## src/rtl/masked_burst_ram.sv

```systemverilog
// Burst RAM with post-reset calibration delay, fixed read latency and bursts that wrap inside a
// BurstDataCount-aligned block. Define MASKED_BURST_RAM_DATA_MASK_EN to honour data_mask on writes.
module masked_burst_ram #(
   parameter string DataFilePath          = "",
   parameter int    AddressBitWidth       = 4,
   parameter int    DataBitWidth          = 64,
   parameter int    BurstDataCount        = 4,
   parameter int    CyclesBeforeDataValid = 6,
   parameter int    CyclesBeforeInitiated = 10
) (
   input  logic                          clk,
   input  logic                          rst_n,
   input  logic                          cmd,
   input  logic                          cmd_en,
   input  logic [AddressBitWidth-1:0]    addr,
   input  logic [DataBitWidth-1:0]       wr_data,
   input  logic [DataBitWidth/8-1:0]     data_mask,
   output logic [DataBitWidth-1:0]       rd_data,
   output logic                          rd_data_valid,
   output logic                          init_calib,
   output logic                          busy
);

   localparam int NB    = DataBitWidth / 8;
   localparam int DEPTH = 1 << AddressBitWidth;
   localparam int BW    = (BurstDataCount > 1) ? $clog2(BurstDataCount) : 1;
   localparam int WW    = (CyclesBeforeDataValid > 1) ? $clog2(CyclesBeforeDataValid) : 1;
   localparam int IW    = (CyclesBeforeInitiated > 1) ? $clog2(CyclesBeforeInitiated) : 1;

   localparam logic [AddressBitWidth-1:0] OFF_MASK = AddressBitWidth'(BurstDataCount - 1);
   localparam logic [BW-1:0]              LAST_BEAT = BW'(BurstDataCount - 1);

   localparam logic [2:0] ST_INIT        = 3'd0;
   localparam logic [2:0] ST_IDLE        = 3'd1;
   localparam logic [2:0] ST_READ_WAIT   = 3'd2;
   localparam logic [2:0] ST_READ_BURST  = 3'd3;
   localparam logic [2:0] ST_WRITE_BURST = 3'd4;

   logic [2:0]                 state_q, state_d;
   logic [AddressBitWidth-1:0] base_q, base_d;
   logic [BW-1:0]              beat_q, beat_d;
   logic [WW-1:0]              wait_q, wait_d;
   logic [IW-1:0]              init_q, init_d;
   logic                       rd_valid_q, rd_valid_d;
   logic [DataBitWidth-1:0]    rd_data_q;

   logic                       rd_en;
   logic                       wr_en;
   logic [AddressBitWidth-1:0] wr_addr;
   logic [AddressBitWidth-1:0] rd_addr;
   logic [NB-1:0]              byte_we;

   logic [DataBitWidth-1:0]    mem_q [DEPTH];

   // Keep the block bits of the start address and let only the low offset bits advance.
   function automatic logic [AddressBitWidth-1:0] wrap_addr(
      input logic [AddressBitWidth-1:0] base,
      input logic [BW-1:0]              beat
   );
      return (base & ~OFF_MASK) | ((base + AddressBitWidth'(beat)) & OFF_MASK);
   endfunction

   assign rd_addr = wrap_addr(base_q, beat_q);

   always_comb begin
      state_d    = state_q;
      base_d     = base_q;
      beat_d     = beat_q;
      wait_d     = wait_q;
      init_d     = init_q;
      rd_valid_d = 1'b0;
      rd_en      = 1'b0;
      wr_en      = 1'b0;
      wr_addr    = addr;
      case (state_q)
         ST_INIT: begin
            if (init_q == '0) state_d = ST_IDLE;
            else              init_d  = init_q - IW'(1);
         end
         ST_IDLE: begin
            if (cmd_en) begin
               base_d = addr;
               if (cmd) begin
                  // Beat 0 of a write lands on the accepting edge itself.
                  wr_en   = 1'b1;
                  wr_addr = addr;
                  beat_d  = BW'(1);
                  if (BurstDataCount > 1) state_d = ST_WRITE_BURST;
               end else begin
                  beat_d = '0;
                  wait_d = WW'(CyclesBeforeDataValid - 2);
                  if (CyclesBeforeDataValid == 1) state_d = ST_READ_BURST;
                  else                            state_d = ST_READ_WAIT;
               end
            end
         end
         ST_READ_WAIT: begin
            if (wait_q == '0) state_d = ST_READ_BURST;
            else              wait_d  = wait_q - WW'(1);
         end
         ST_READ_BURST: begin
            rd_en      = 1'b1;
            rd_valid_d = 1'b1;
            if (beat_q == LAST_BEAT) begin
               state_d = ST_IDLE;
               beat_d  = '0;
            end else begin
               beat_d = beat_q + BW'(1);
            end
         end
         ST_WRITE_BURST: begin
            wr_en   = 1'b1;
            wr_addr = wrap_addr(base_q, beat_q);
            if (beat_q == LAST_BEAT) begin
               state_d = ST_IDLE;
               beat_d  = '0;
            end else begin
               beat_d = beat_q + BW'(1);
            end
         end
         default: state_d = ST_INIT;
      endcase
   end

   always_ff @(posedge clk) begin
      if (!rst_n) begin
         state_q    <= ST_INIT;
         base_q     <= '0;
         beat_q     <= '0;
         wait_q     <= '0;
         init_q     <= IW'(CyclesBeforeInitiated - 1);
         rd_valid_q <= 1'b0;
      end else begin
         state_q    <= state_d;
         base_q     <= base_d;
         beat_q     <= beat_d;
         wait_q     <= wait_d;
         init_q     <= init_d;
         rd_valid_q <= rd_valid_d;
      end
   end

   // Reset gates the write strobe so an aborted burst leaves memory untouched from that edge on.
   for (genvar gi = 0; gi < NB; gi++) begin : g_byte_we
`ifdef MASKED_BURST_RAM_DATA_MASK_EN
      assign byte_we[gi] = wr_en && rst_n && !data_mask[gi];
`else
      assign byte_we[gi] = wr_en && rst_n;
`endif
   end

`ifndef MASKED_BURST_RAM_DATA_MASK_EN
   logic unused_mask;
   assign unused_mask = ^data_mask;
`endif

   logic unused_path;
   assign unused_path = (DataFilePath == "");

   initial begin
      for (int i = 0; i < DEPTH; i++) mem_q[i] = '0;
   end

   always_ff @(posedge clk) begin
      for (int i = 0; i < NB; i++) begin
         if (byte_we[i]) mem_q[wr_addr][i*8 +: 8] <= wr_data[i*8 +: 8];
      end
   end

   always_ff @(posedge clk) begin
      if (!rst_n)     rd_data_q <= '0;
      else if (rd_en) rd_data_q <= mem_q[rd_addr];
   end

   assign rd_data       = rd_data_q;
   assign rd_data_valid = rd_valid_q;
   assign init_calib    = (state_q != ST_INIT);
   assign busy          = (state_q != ST_IDLE);

endmodule

```

## config.mk

```make
export PLATFORM = asap7
export DESIGN_NAME = masked_burst_ram
export DESIGN_NICKNAME = d
export VERILOG_FILES = /design/src/rtl/masked_burst_ram.sv
export SDC_FILE = /design/constraint.sdc
export NUM_CORES = 1
export LEC_CHECK = 0
export BUFFER_PORTS_ARGS = -buffer_cell BUFx2_ASAP7_75t_R
export CAP_MARGIN = 20
export CORE_ASPECT_RATIO = 1.1
export CORE_MARGIN = 0.5
export CORE_UTILIZATION = 55
export CORNER = TC
export DETAILED_ROUTE_END_ITERATION = 10
export PLACE_DENSITY = 0.74
export SLEW_MARGIN = 10
export SYNTH_ARGS = -nofsm -noshare
export SYNTH_HDL_FRONTEND = slang
export SYNTH_SLANG_ARGS = --single-unit
```

## constraint.sdc

```tcl
# times in ps, capacitances in fF
create_clock -name clk -period 420 [get_ports clk]
set_input_delay 84 -clock clk [delete_from_list [all_inputs] [get_ports clk]]
set_output_delay 84 -clock clk [all_outputs]
set_load 0.5 [all_outputs]
```

==> results of run 1 <==
==> final cells by class <==
| cell class | instances | share of cell area, % |
|---|---|---|
| Sequential cell | 1105 | 41.8 |
| Tap cell | 356 | 1.35 |
| Clock inverter | 13 | 0.189 |
| Multi-Input combinational cell | 3585 | 46.7 |
| Timing Repair Buffer | 367 | 4.89 |
| Inverter | 341 | 1.94 |
| Clock buffer | 92 | 3.09 |
==> worst paths after layout <==
check	start	end
hold / removal	addr[2]	base_q[2]$_SDFFE_PN0P_
setup / recovery	beat_q[0]$_SDFFE_PN0P_	mem_q[7][35]$_DFFE_PP_
hold reg to reg	init_q[3]$_SDFFE_PN1P_	init_q[3]$_SDFFE_PN1P_
setup reg to reg	beat_q[0]$_SDFFE_PN0P_	mem_q[7][35]$_DFFE_PP_
==> kinds of logic after synthesis <==
group | after synthesis
and+or+nand+nor | 1491
buffers and inverters | 881
xor gates and xnor gates | 7
DFF | 1105
AOI/OAI and AO/OA | 2087
==> synth_stat cells, drive strengths merged <==
cell type	count	area [sq um]
OR4	5	0.510
DFFHQN	1105	322
NAND2	788	68.9
OAI22	2	0.292
AOI211	48	8.40
OAI21	29	3.38
XNOR2	5	0.831
AOI221	2	0.408
OA33	64	9.33
OA211	388	45.3
OR3	77	6.74
OA22	62	9.04
OA222	2	0.350
AO221	7	1.02
AND4	2	0.204
AO22	175	23.0
AND2	80	7.00
AOI21	4	0.467
OA21	521	53.2
OR2	3	0.262
AO32	28	3.27
AND3	18	1.57
AO21	701	61.3
BUF	540	44.7
INV	341	14.9
AOI22	4	0.583
XOR2	2	0.321
NOR2	518	45.4
AO222	50	8.75
==> routing by layer <==
layer	wire length [um]	track usage [%]
M7	2	0.0193
M6	3	0
M5	348	2.08
M4	1660	2.09
M3	7700	26.7
M2	6070	32.0
==> power by group <==
group / internal, mW / total (mW) / switching (mW)
clock network: 1.20 / 2.30 / 1.10
registers: 5.30 / 6.16 / 0.869
logic: 2.72 / 4.64 / 1.92
==> timing repair <==
action | in CTS | in global routing
endpoints found under the hold margin | 3 | 0
resized for setup | 0 | 2
hold buffers | 3 | 0
setup endpoints to repair | 0 | 1
==> through the flow <==
stage               area (sq um)  setup slack, ps  hold WS [ps]  util, %  std cells
floorplan                    742             81.6          53.3        -       5571
global placement             745             26.2          54.9     55.6       5751
detailed placement           745             23.7          56.2     55.6       5751
CTS                          770             13.2          2.28     57.5       5859
global route                 770             2.43          2.65     57.5       5859
finish                       770             4.24          11.1     57.5       5859
==> registers in the layout (all words and copies together), names as in the netlist <==
register,flops
rd_data_valid,1
base_q,4
wait_q,3
init_q,4
beat_q,2
mem_q,1024
state_q,3
rd_data,64
==> out/results.tsv, run 1 <==
stage	metric	value	unit
cts	clk_path_buf_depth	3	
floorplanning	chipHeight	39.5	um
setup_path	start_kind	register	
power	ir_worst_vdd	0.00633	V
cts	root_buffer	BUFx8	
cts	clk_pin_slew	19	ps
floorplanning	num_rows	142	
synth	syn_area	742	sq um
synth	syn_nets	5651	
flow_run	cap_violations	0	
finish	final_cell_mix	DFFHQNx1 (1,103), NAND2x1 (788), AO21x1 (701)	
cts	cts_sinks	1105	
sta	finalMaxSlewViolations	0	
detailed_routing	wl_per_cell	2.70	um
detailed_routing	antenna_left	0	
sta	relSlewSlack	26.3	%
floorplanning	io_pins	147	
power	powerDensity	17000	nW/um^2
detailed_routing	via_per_inst	8.45	
cts	cts_made_buffers	56	
floorplanning	start_util	55.4	%
power	leakage	746	nW
global_routing	grt-ovfl-total	0	
setup_path	path_class	register to register	
finish	insertedDiodeCount	0	
detailed_routing	drc	0	
synth	ys_warn_count	1	
synth	post_synth.cell_area_avg	0.133	sq um
setup_path	max_stage_delay	90	ps
sta	min_period_over_period	99.0	%
finish	seq_area	322	sq um
global_routing	grt_max_degree	93	
finish	synthToLayoutAreaGrowth	3.86	%
setup_path	reg2regPathDepth	7	
synth	synth-xor-area-share	0.155	%
floorplanning	core	1340	sq um
min_path	min_path_cells	2	
sta	finalCriticalPeriod	416	ps
global_routing	first_global_vias	43200	
synth	synth-compound-area-share	30.7	%
cts	post-cts-setup-buffers	0	
power	power	13.1	mW
sta	fmax	2410	MHz
global_routing	groute.usage.overall	12.9	%
place	gp_congestion	0.561	
setup_path	cpLargestDelayFamily	simple AND/OR/NAND/NOR gates	
outcome	status	completed	
floorplanning	fp.dieW	36.0	um
synth	ys_ff_latch	1105	
setup_path	crit_chain	XOR2x2 -> AND3x1 -> AOI22x1 -> OR3x1 -> BUFx24 -> NAND2x1 -> OA21x2	
sta	tightest_slew	236	ps
setup_path	ff2ff_setup_slack	4	ps
detailed_routing	dr.pass1.iters	4	
synth	synth.distinct_cells	36	
detailed_routing	wirelength	15800	um
place	io_buffers	138	
detailed_routing	vias	49500	
cts	clk_latency	112	ps
finish	layout_commonest_cell	DFFHQNx1	
finish	fillers	6626	
synth	synth_comb_area_leader	compound AO/OA/AOI/OAI gates	
sta	rsz0062_at_grt	no	
finish	drive_gt1_share	30.0	%
finish	nets	5536	
sta	setup_viol	0	
sta	finalClockSkew	12.5	ps
setup_path	crit_arrival	507	ps
cts	htree_num_levels	2	
setup_path	cp-end-kind	register	
detailed_routing	drtIter0Drc	1314	
synth	synth_adder_area_share	0	%
cts	cts_tree	built	
setup_path	crit_slowest_cell	DFFHQNx2	
setup_path	cp_max_fo	44	
place	hpwl	10000	um
setup_path	required	512	ps
sta	hold_viol	0	
synth	synthCells	5571	
setup_path	worst-path-stages	7	
synth	synth-simple-area-share	17.6	%
sta	final.setup.tns	0	ps
setup_path	crit_buf_inv	1	
floorplanning	fp.dieArea	1420	sq um
finish	multiInputGateArea	360	sq um
min_path	holdCritPathClass	primary input to register	
global_routing	grt_pass1_wl	23800	um
synth	yosysSeqAreaShare	43.4	%
Power figures use the tool's default switching activity.
==> run 2: changes to the inputs <==
Settings changed: CELL_PAD_IN_SITES_DETAIL_PLACEMENT set to 0, CELL_PAD_IN_SITES_GLOBAL_PLACEMENT set to 2, CORE_UTILIZATION 55 to 43, PLACE_DENSITY 0.74 to unset, PLACE_DENSITY_LB_ADDON set to 0.1.
==> run 2 against run 1 <==
  * Wire length increased by 17%
  * First-iteration DRC count decreased by 17%
  * Utilization decreased by 12 points
  * Sequential cell count unchanged
  * Clock power increased by 29%
  * Cell area increased by 2.2%
  * Die area increased by 27%
  * Register-to-register slack improved by 9.7 ps
  * Via count increased by 1.4%
  * Largest cell class unchanged
  * Worst hold slack improved by 8.9 ps
  * Combinational power increased by 3%
==> out/results.tsv, run 2 (synthesis results as in run 1) <==
stage	metric	value	unit	change
place	pre_cts_ws	12.2	ps	-11.5 ps
place	placed_area	750	sq um	+0.77%
sta	finalCriticalPeriod	406	ps	-9.70 ps
sta	final.setup.tns	0	ps	unchanged
global_routing	grt-ovfl-total	0		unchanged
sta	fin_ws	13.9	ps	+9.70 ps
setup_path	required	499	ps	-13 ps
global_routing	groute.usage.overall	11.8	%	-1.1 points
global_routing	grt_max_degree	94		+1.1%
setup_path	crit_arrival	485	ps	-22 ps
cts	clk_latency	100	ps	-12 ps
place	io_buffers	138		unchanged
floorplanning	io_pins	147		unchanged
finish	nets	5578		+0.76%
sta	finalClockSkew	12.8	ps	+0.283 ps
floorplanning	core	1720	sq um	+28%
setup_path	path_class	register to register		
setup_path	crit_buf_inv	3		+2
finish	largest_reg_flops	1024		unchanged
sta	whs	20.0	ps	+8.94 ps
finish	final_util	45.8	%	-12 points
detailed_routing	wirelength	18500	um	+17%
sta	fmax	2460	MHz	+2.4%
detailed_routing	dr.pass1.iters	4		unchanged
setup_path	crit_slowest_cell	DFFHQNx3		
cts	cts_sinks	1105		unchanged
sta	finalMaxSlewViolations	0		unchanged
setup_path	max_stage_delay	75	ps	-15 ps
finish	fillers	8598		+30%
floorplanning	chipHeight	44.6	um	+13%
finish	final_cell_mix	DFFHQNx1 (1,103), NAND2x1 (788), AO21x1 (701)		
floorplanning	start_util	43.2	%	-12 points
outcome	status	completed		
cts	htree_num_levels	2		unchanged
finish	synthToLayoutAreaGrowth	6.12	%	
sta	relSlewSlack	42.7	%	+16 points
sta	rsz0062_at_grt	no		
setup_path	start_kind	register		
setup_path	cpLargestDelayFamily	compound AO/OA/AOI/OAI gates		
power	power	13.9	mW	+5.9%
finish	layout_commonest_cell	DFFHQNx1		
place	hpwl	11600	um	+16%
cts	cts_made_buffers	61		+8.9%
detailed_routing	drtIter0Drc	1091		-17%
setup_path	crit_chain	BUFx6f -> BUFx6f -> NAND2x1 -> BUFx6f -> OA211x2 -> AO21x1 -> OA211x2 -> AOI211x1 -> AO22x1		
cts	clk_pin_slew	16	ps	-3 ps
sta	hold_viol	0		unchanged
sta	min_period_over_period	96.7	%	-2.3 points
detailed_routing	via_per_inst	8.43		-0.27%
floorplanning	fp.dieArea	1810	sq um	+27%
global_routing	first_global_vias	43000		-0.65%
global_routing	grt_pass1_wl	26700	um	+12%
detailed_routing	wl_per_cell	3.10	um	+15%
floorplanning	fp.dieW	40.6	um	+13%
cts	cts_tree	built		
power	powerDensity	17600	nW/um^2	+3.6%
finish	insertedDiodeCount	0		unchanged
place	gp_congestion	0.549		-2.2%
finish	top_register	mem_q		
sta	tightest_slew	183	ps	-52.3 ps
cts	clk_path_buf_depth	3		unchanged
setup_path	cp_max_fo	69		+57%
place	dp_cells	5832		+1.4%
flow_run	cap_violations	0		unchanged
min_path	holdCritPathClass	primary input to register		
cts	root_buffer	BUFx16f		
setup_path	cp-end-kind	register		
finish	fin_area	787	sq um	+2.2%
finish	drive_gt1_share	30.6	%	+0.61 points
detailed_routing	antenna_left	0		unchanged
setup_path	crit_top_cell	BUFx6f		
floorplanning	num_rows	161		+13%
detailed_routing	vias	50200		+1.4%
sta	setup_viol	0		unchanged
power	ir_worst_vdd	0.00555	V	-12%
detailed_routing	drc	0		unchanged
finish	stdcell_count	5954		+1.6%
power	leakage	776	nW	+4.0%
-- run 2: cell types whose count changed in the layout (fill, tap and decap cells not counted), moves of 2 or more --
cell,delta
DFFHQNx2,-2
BUFx3,+8
BUFx8,-5
BUFx16f,-47
BUFx24,+57
DFFHQNx3,+2
BUFx12f,+2
BUFx6f,+32
INVx6,-2
INVx3,-4
BUFx4f,+7
-- run 2: cell type report --
type / count / area, sq um / area share, %
clock inverters: 7 / 1.11 / 0.141
clock buffers: 109 / 34.6 / 4.39
flip-flops and latches: 1105 / 322 / 41.0
inverters: 341 / 15.0 / 1.90
well taps: 403 / 11.8 / 1.49
multi-input cells: 3585 / 360 / 45.7
repair buffers: 404 / 42.6 / 5.41
-- run 2: worst paths after layout --
kind                              end  slack (ps)  cells after the start              startpoint
max          rd_data[24]$_SDFFE_PN0P_          14                      9  beat_q[0]$_SDFFE_PN0P_
min            base_q[3]$_SDFFE_PN0P_          20                      2                 addr[3]
max reg2reg  rd_data[24]$_SDFFE_PN0P_          14                      9  beat_q[0]$_SDFFE_PN0P_
min reg2reg    init_q[3]$_SDFFE_PN1P_          56                      1  init_q[3]$_SDFFE_PN1P_
-- run 2: metal layers --
| layer | global-route usage, % | part of all wire [%] | vias up | wire [um] |
|---|---|---|---|---|
| M6 | 0 | 0.0054 | 0 | 1 |
| M3 | 24.2 | 48 | 2033 | 8900 |
| M5 | 1.24 | 1.3 | 3 | 239 |
| M2 | 30.4 | 44 | 28900 | 8210 |
| M7 | 0 | 0 | - | 0 |
| M1 | - | - | 19000 | - |
| M4 | 1.61 | 6.1 | 192 | 1120 |
-- run 2: where the power goes --
part,leakage (nW),switching (mW),internal (mW),total [mW]
Combinational,479,1.99,2.77,4.76
Clock,55.5,1.14,1.81,2.96
Sequential,241,0.858,5.31,6.16
-- run 2: timing repair --
item / in CTS / in global routing
hold buffers: 0 / 0
resized for setup: 0 / 4
hold endpoints to repair: 0 / 0
endpoints found under the setup margin: 0 / 5
setup buffers: 0 / 5
==> run 3: changes to the inputs <==
Settings changed: CELL_PAD_IN_SITES_GLOBAL_PLACEMENT 2 to 1, CORE_UTILIZATION 43 to 51.
==> run 3 against run 2 <==
  * Clock skew up 2.4 ps
  * Total power down 4.5%
  * Die area down 15%
  * First-iteration DRC count up 12%
  * Sequential cell count unchanged
  * Utilization up 8.1 points
  * Count of clock-buffer cells in the layout down 7
  * Non-clock buffer count up 8
  * Cell area down 1.3%
  * Worst hold slack worse by 8.7 ps
  * Combinational power about the same
  * Via count about the same
  * Largest power group unchanged
==> out/results.tsv, run 3 (synthesis results as in run 1) <==
stage	metric	value	unit	change
sta	setup_viol	0		unchanged
floorplanning	chipHeight	41.0	um	-8.0%
detailed_routing	wl_m4	1390	um	+23%
setup_path	worst_r2r_startpoint	base_q[0]$_SDFFE_PN0P_		
setup_path	cpLargestDelayFamily	compound AO/OA/AOI/OAI gates		
finish	top_register	mem_q		
finish	largest_reg_flops	1024		unchanged
sta	fin_ws	2.70	ps	-11.2 ps
detailed_routing	wirelength	17300	um	-6.2%
setup_path	crit_slowest_cell	OA211x2		
cts	clk_path_buf_depth	3		unchanged
sta	tightest_slew	205	ps	+21.5 ps
detailed_routing	dr.pass1.iters	4		unchanged
min_path	holdCritPathClass	primary input to register		
sta	finalMaxSlewViolations	0		unchanged
floorplanning	io_pins	147		unchanged
flow_run	cap_violations	0		unchanged
min_path	hold_end	base_q[2]$_SDFFE_PN0P_		
cts	cts_sinks	1105		unchanged
setup_path	ff2ff_setup_slack	3	ps	-11 ps
sta	final.setup.tns	0	ps	unchanged
setup_path	reg2regPathDepth	9		unchanged
global_routing	first_global_vias	43300		+0.71%
setup_path	required	511	ps	+12 ps
place	gp_congestion	0.550		+0.31%
sta	hold_viol	0		unchanged
detailed_routing	drc	0		unchanged
floorplanning	start_util	51.5	%	+8.3 points
power	leakage	760	nW	-2.1%
setup_path	reg2reg_to	rd_data[23]$_SDFFE_PN0P_		
finish	layout_commonest_cell	DFFHQNx1		
sta	min_period_over_period	99.4	%	+2.7 points
sta	rsz0062_at_grt	no		
finish	nets	5583		+0.090%
min_path	min_path_cells	2		unchanged
global_routing	groute.usage.overall	13.2	%	+1.4 points
setup_path	path_class	register to register		
setup_path	max_stage_delay	60	ps	-16 ps
detailed_routing	vias	50200		+0.088%
setup_path	cp-end-kind	register		
detailed_routing	m3_length	8430	um	-5.3%
finish	final_util	53.9	%	+8.1 points
detailed_routing	via_per_inst	8.48		+0.65%
cts	clk_pin_slew	17	ps	about the same
cts	cts_tree	built		
floorplanning	fp.dieW	37.4	um	-8.0%
finish	insertedDiodeCount	0		unchanged
floorplanning	core	1440	sq um	-16%
sta	fmax	2400	MHz	-2.7%
detailed_routing	antenna_left	0		unchanged
min_path	worstHoldStart	addr[2]		
finish	stdcell_count	5921		-0.55%
global_routing	grt-ovfl-total	0		unchanged
place	placed_area	749	sq um	-0.17%
floorplanning	fp.dieArea	1530	sq um	-15%
power	powerDensity	17100	nW/um^2	-3.3%
detailed_routing	wl_per_cell	2.93	um	-5.7%
place	io_buffers	138		unchanged
global_routing	grt_max_degree	101		+7.4%
setup_path	crit_chain	BUFx6f -> BUFx3 -> NAND2x1 -> BUFx8 -> OA211x2 -> AO21x1 -> OA211x2 -> AOI211x1 -> AO22x1		
finish	final_cell_mix	DFFHQNx1 (1,103), NAND2x1 (788), AO21x1 (700)		
place	hpwl	10900	um	-6.4%
place	pre_cts_ws	5.73	ps	-6.42 ps
setup_path	crit_buf_inv	3		unchanged
detailed_routing	drtIter0Drc	1227		+12%
floorplanning	num_rows	147		-8.7%
global_routing	grt_pass1_wl	25400	um	-4.7%
place	dp_cells	5799		-0.57%
sta	finalCriticalPeriod	417	ps	+11.2 ps
power	ir_worst_vdd	0.00739	V	+33%
setup_path	start_kind	register		
cts	cts_made_buffers	58		-4.9%
setup_path	cp_max_fo	82		+19%
sta	relSlewSlack	36.0	%	-6.7 points
sta	finalClockSkew	15.2	ps	+2.40 ps
outcome	status	completed		
finish	drive_gt1_share	30.7	%	+0.061 points
detailed_routing	wl_m2	7310	um	-11%
setup_path	crit_arrival	508	ps	+23 ps
finish	fin_area	777	sq um	-1.3%
cts	clk_latency	113	ps	+14 ps
cts	root_buffer	BUFx8		
cts	htree_num_levels	2		unchanged
finish	synthToLayoutAreaGrowth	4.72	%	
setup_path	crit_top_cell	OA211x2		
## run 3: cell types whose count changed in the layout (fill, tap and decap cells not counted), sizes merged
cell,change
BUF,+1
CKINVDC,-1
INV,+2
## run 3: worst max path at each step
stage | start | end | slack, ps | depth (start not counted)
2_1_floorplan | base_q[0]$_SDFFE_PN0P_ | rd_data[15]$_SDFFE_PN0P_ | 82 | 9
3_5_place_dp | beat_q[0]$_SDFFE_PN0P_ | mem_q[14][27]$_DFFE_PP_ | 6 | 7
5_1_grt | base_q[0]$_SDFFE_PN0P_ | rd_data[11]$_SDFFE_PN0P_ | 0.3 | 9
4_1_cts | base_q[0]$_SDFFE_PN0P_ | rd_data[23]$_SDFFE_PN0P_ | 0.7 | 8
3_3_place_gp | beat_q[0]$_SDFFE_PN0P_ | mem_q[14][31]$_DFFE_PP_ | 8 | 7
6_report | base_q[0]$_SDFFE_PN0P_ | rd_data[23]$_SDFFE_PN0P_ | 3 | 9
## run 3: metrics by stage
stage | power [mW] | hold WS [ps]
3_5_place_dp | 11.0 | 56.2
6_report | 13.2 | 11.3
2_1_floorplan | 10.4 | 53.3
3_3_place_gp | 10.9 | 54.8
4_1_cts | 13.2 | 1.63
5_1_grt | 13.6 | 1.28
## run 3: report_power, final
| group | switching, mW | total, mW | internal (mW) |
|---|---|---|---|
| combinational | 1.96 | 4.73 | 2.77 |
| clock | 1.11 | 2.35 | 1.25 |
| sequential | 0.861 | 6.16 | 5.30 |
| total | 3.93 | 13.2 | 9.31 |
## run 3: cell type report
type	instances	area, sq um
clock inverters	8	0.831
clock buffers	102	25.2
fillers	7463	664
inverters	341	15.0
flip-flops and latches	1105	322
multi-input cells	3585	360
well taps	368	10.7
repair buffers	412	42.9
## run 3: timing repair
action / 4_1_cts / 5_1_grt
endpoints found under the hold margin: 3 / 0
hold buffers: 3 / 0
gates cloned: 0 / 0
setup buffers: 0 / 8
endpoints found under the setup margin: 34 / 79
pin swaps: 0 / 1
resized for setup: 1 / 2
## run 3: layer usage
metal | global-route usage (%) | part of all wire (%) | vias up
M1 | - | - | 19000
M2 | 33.4 | 42 | 28700
M3 | 27.3 | 49 | 2315
M4 | 2.20 | 8.0 | 156
M5 | 1.24 | 1.1 | 0
M6 | 0 | 0 | 0
M7 | 0 | 0 | -
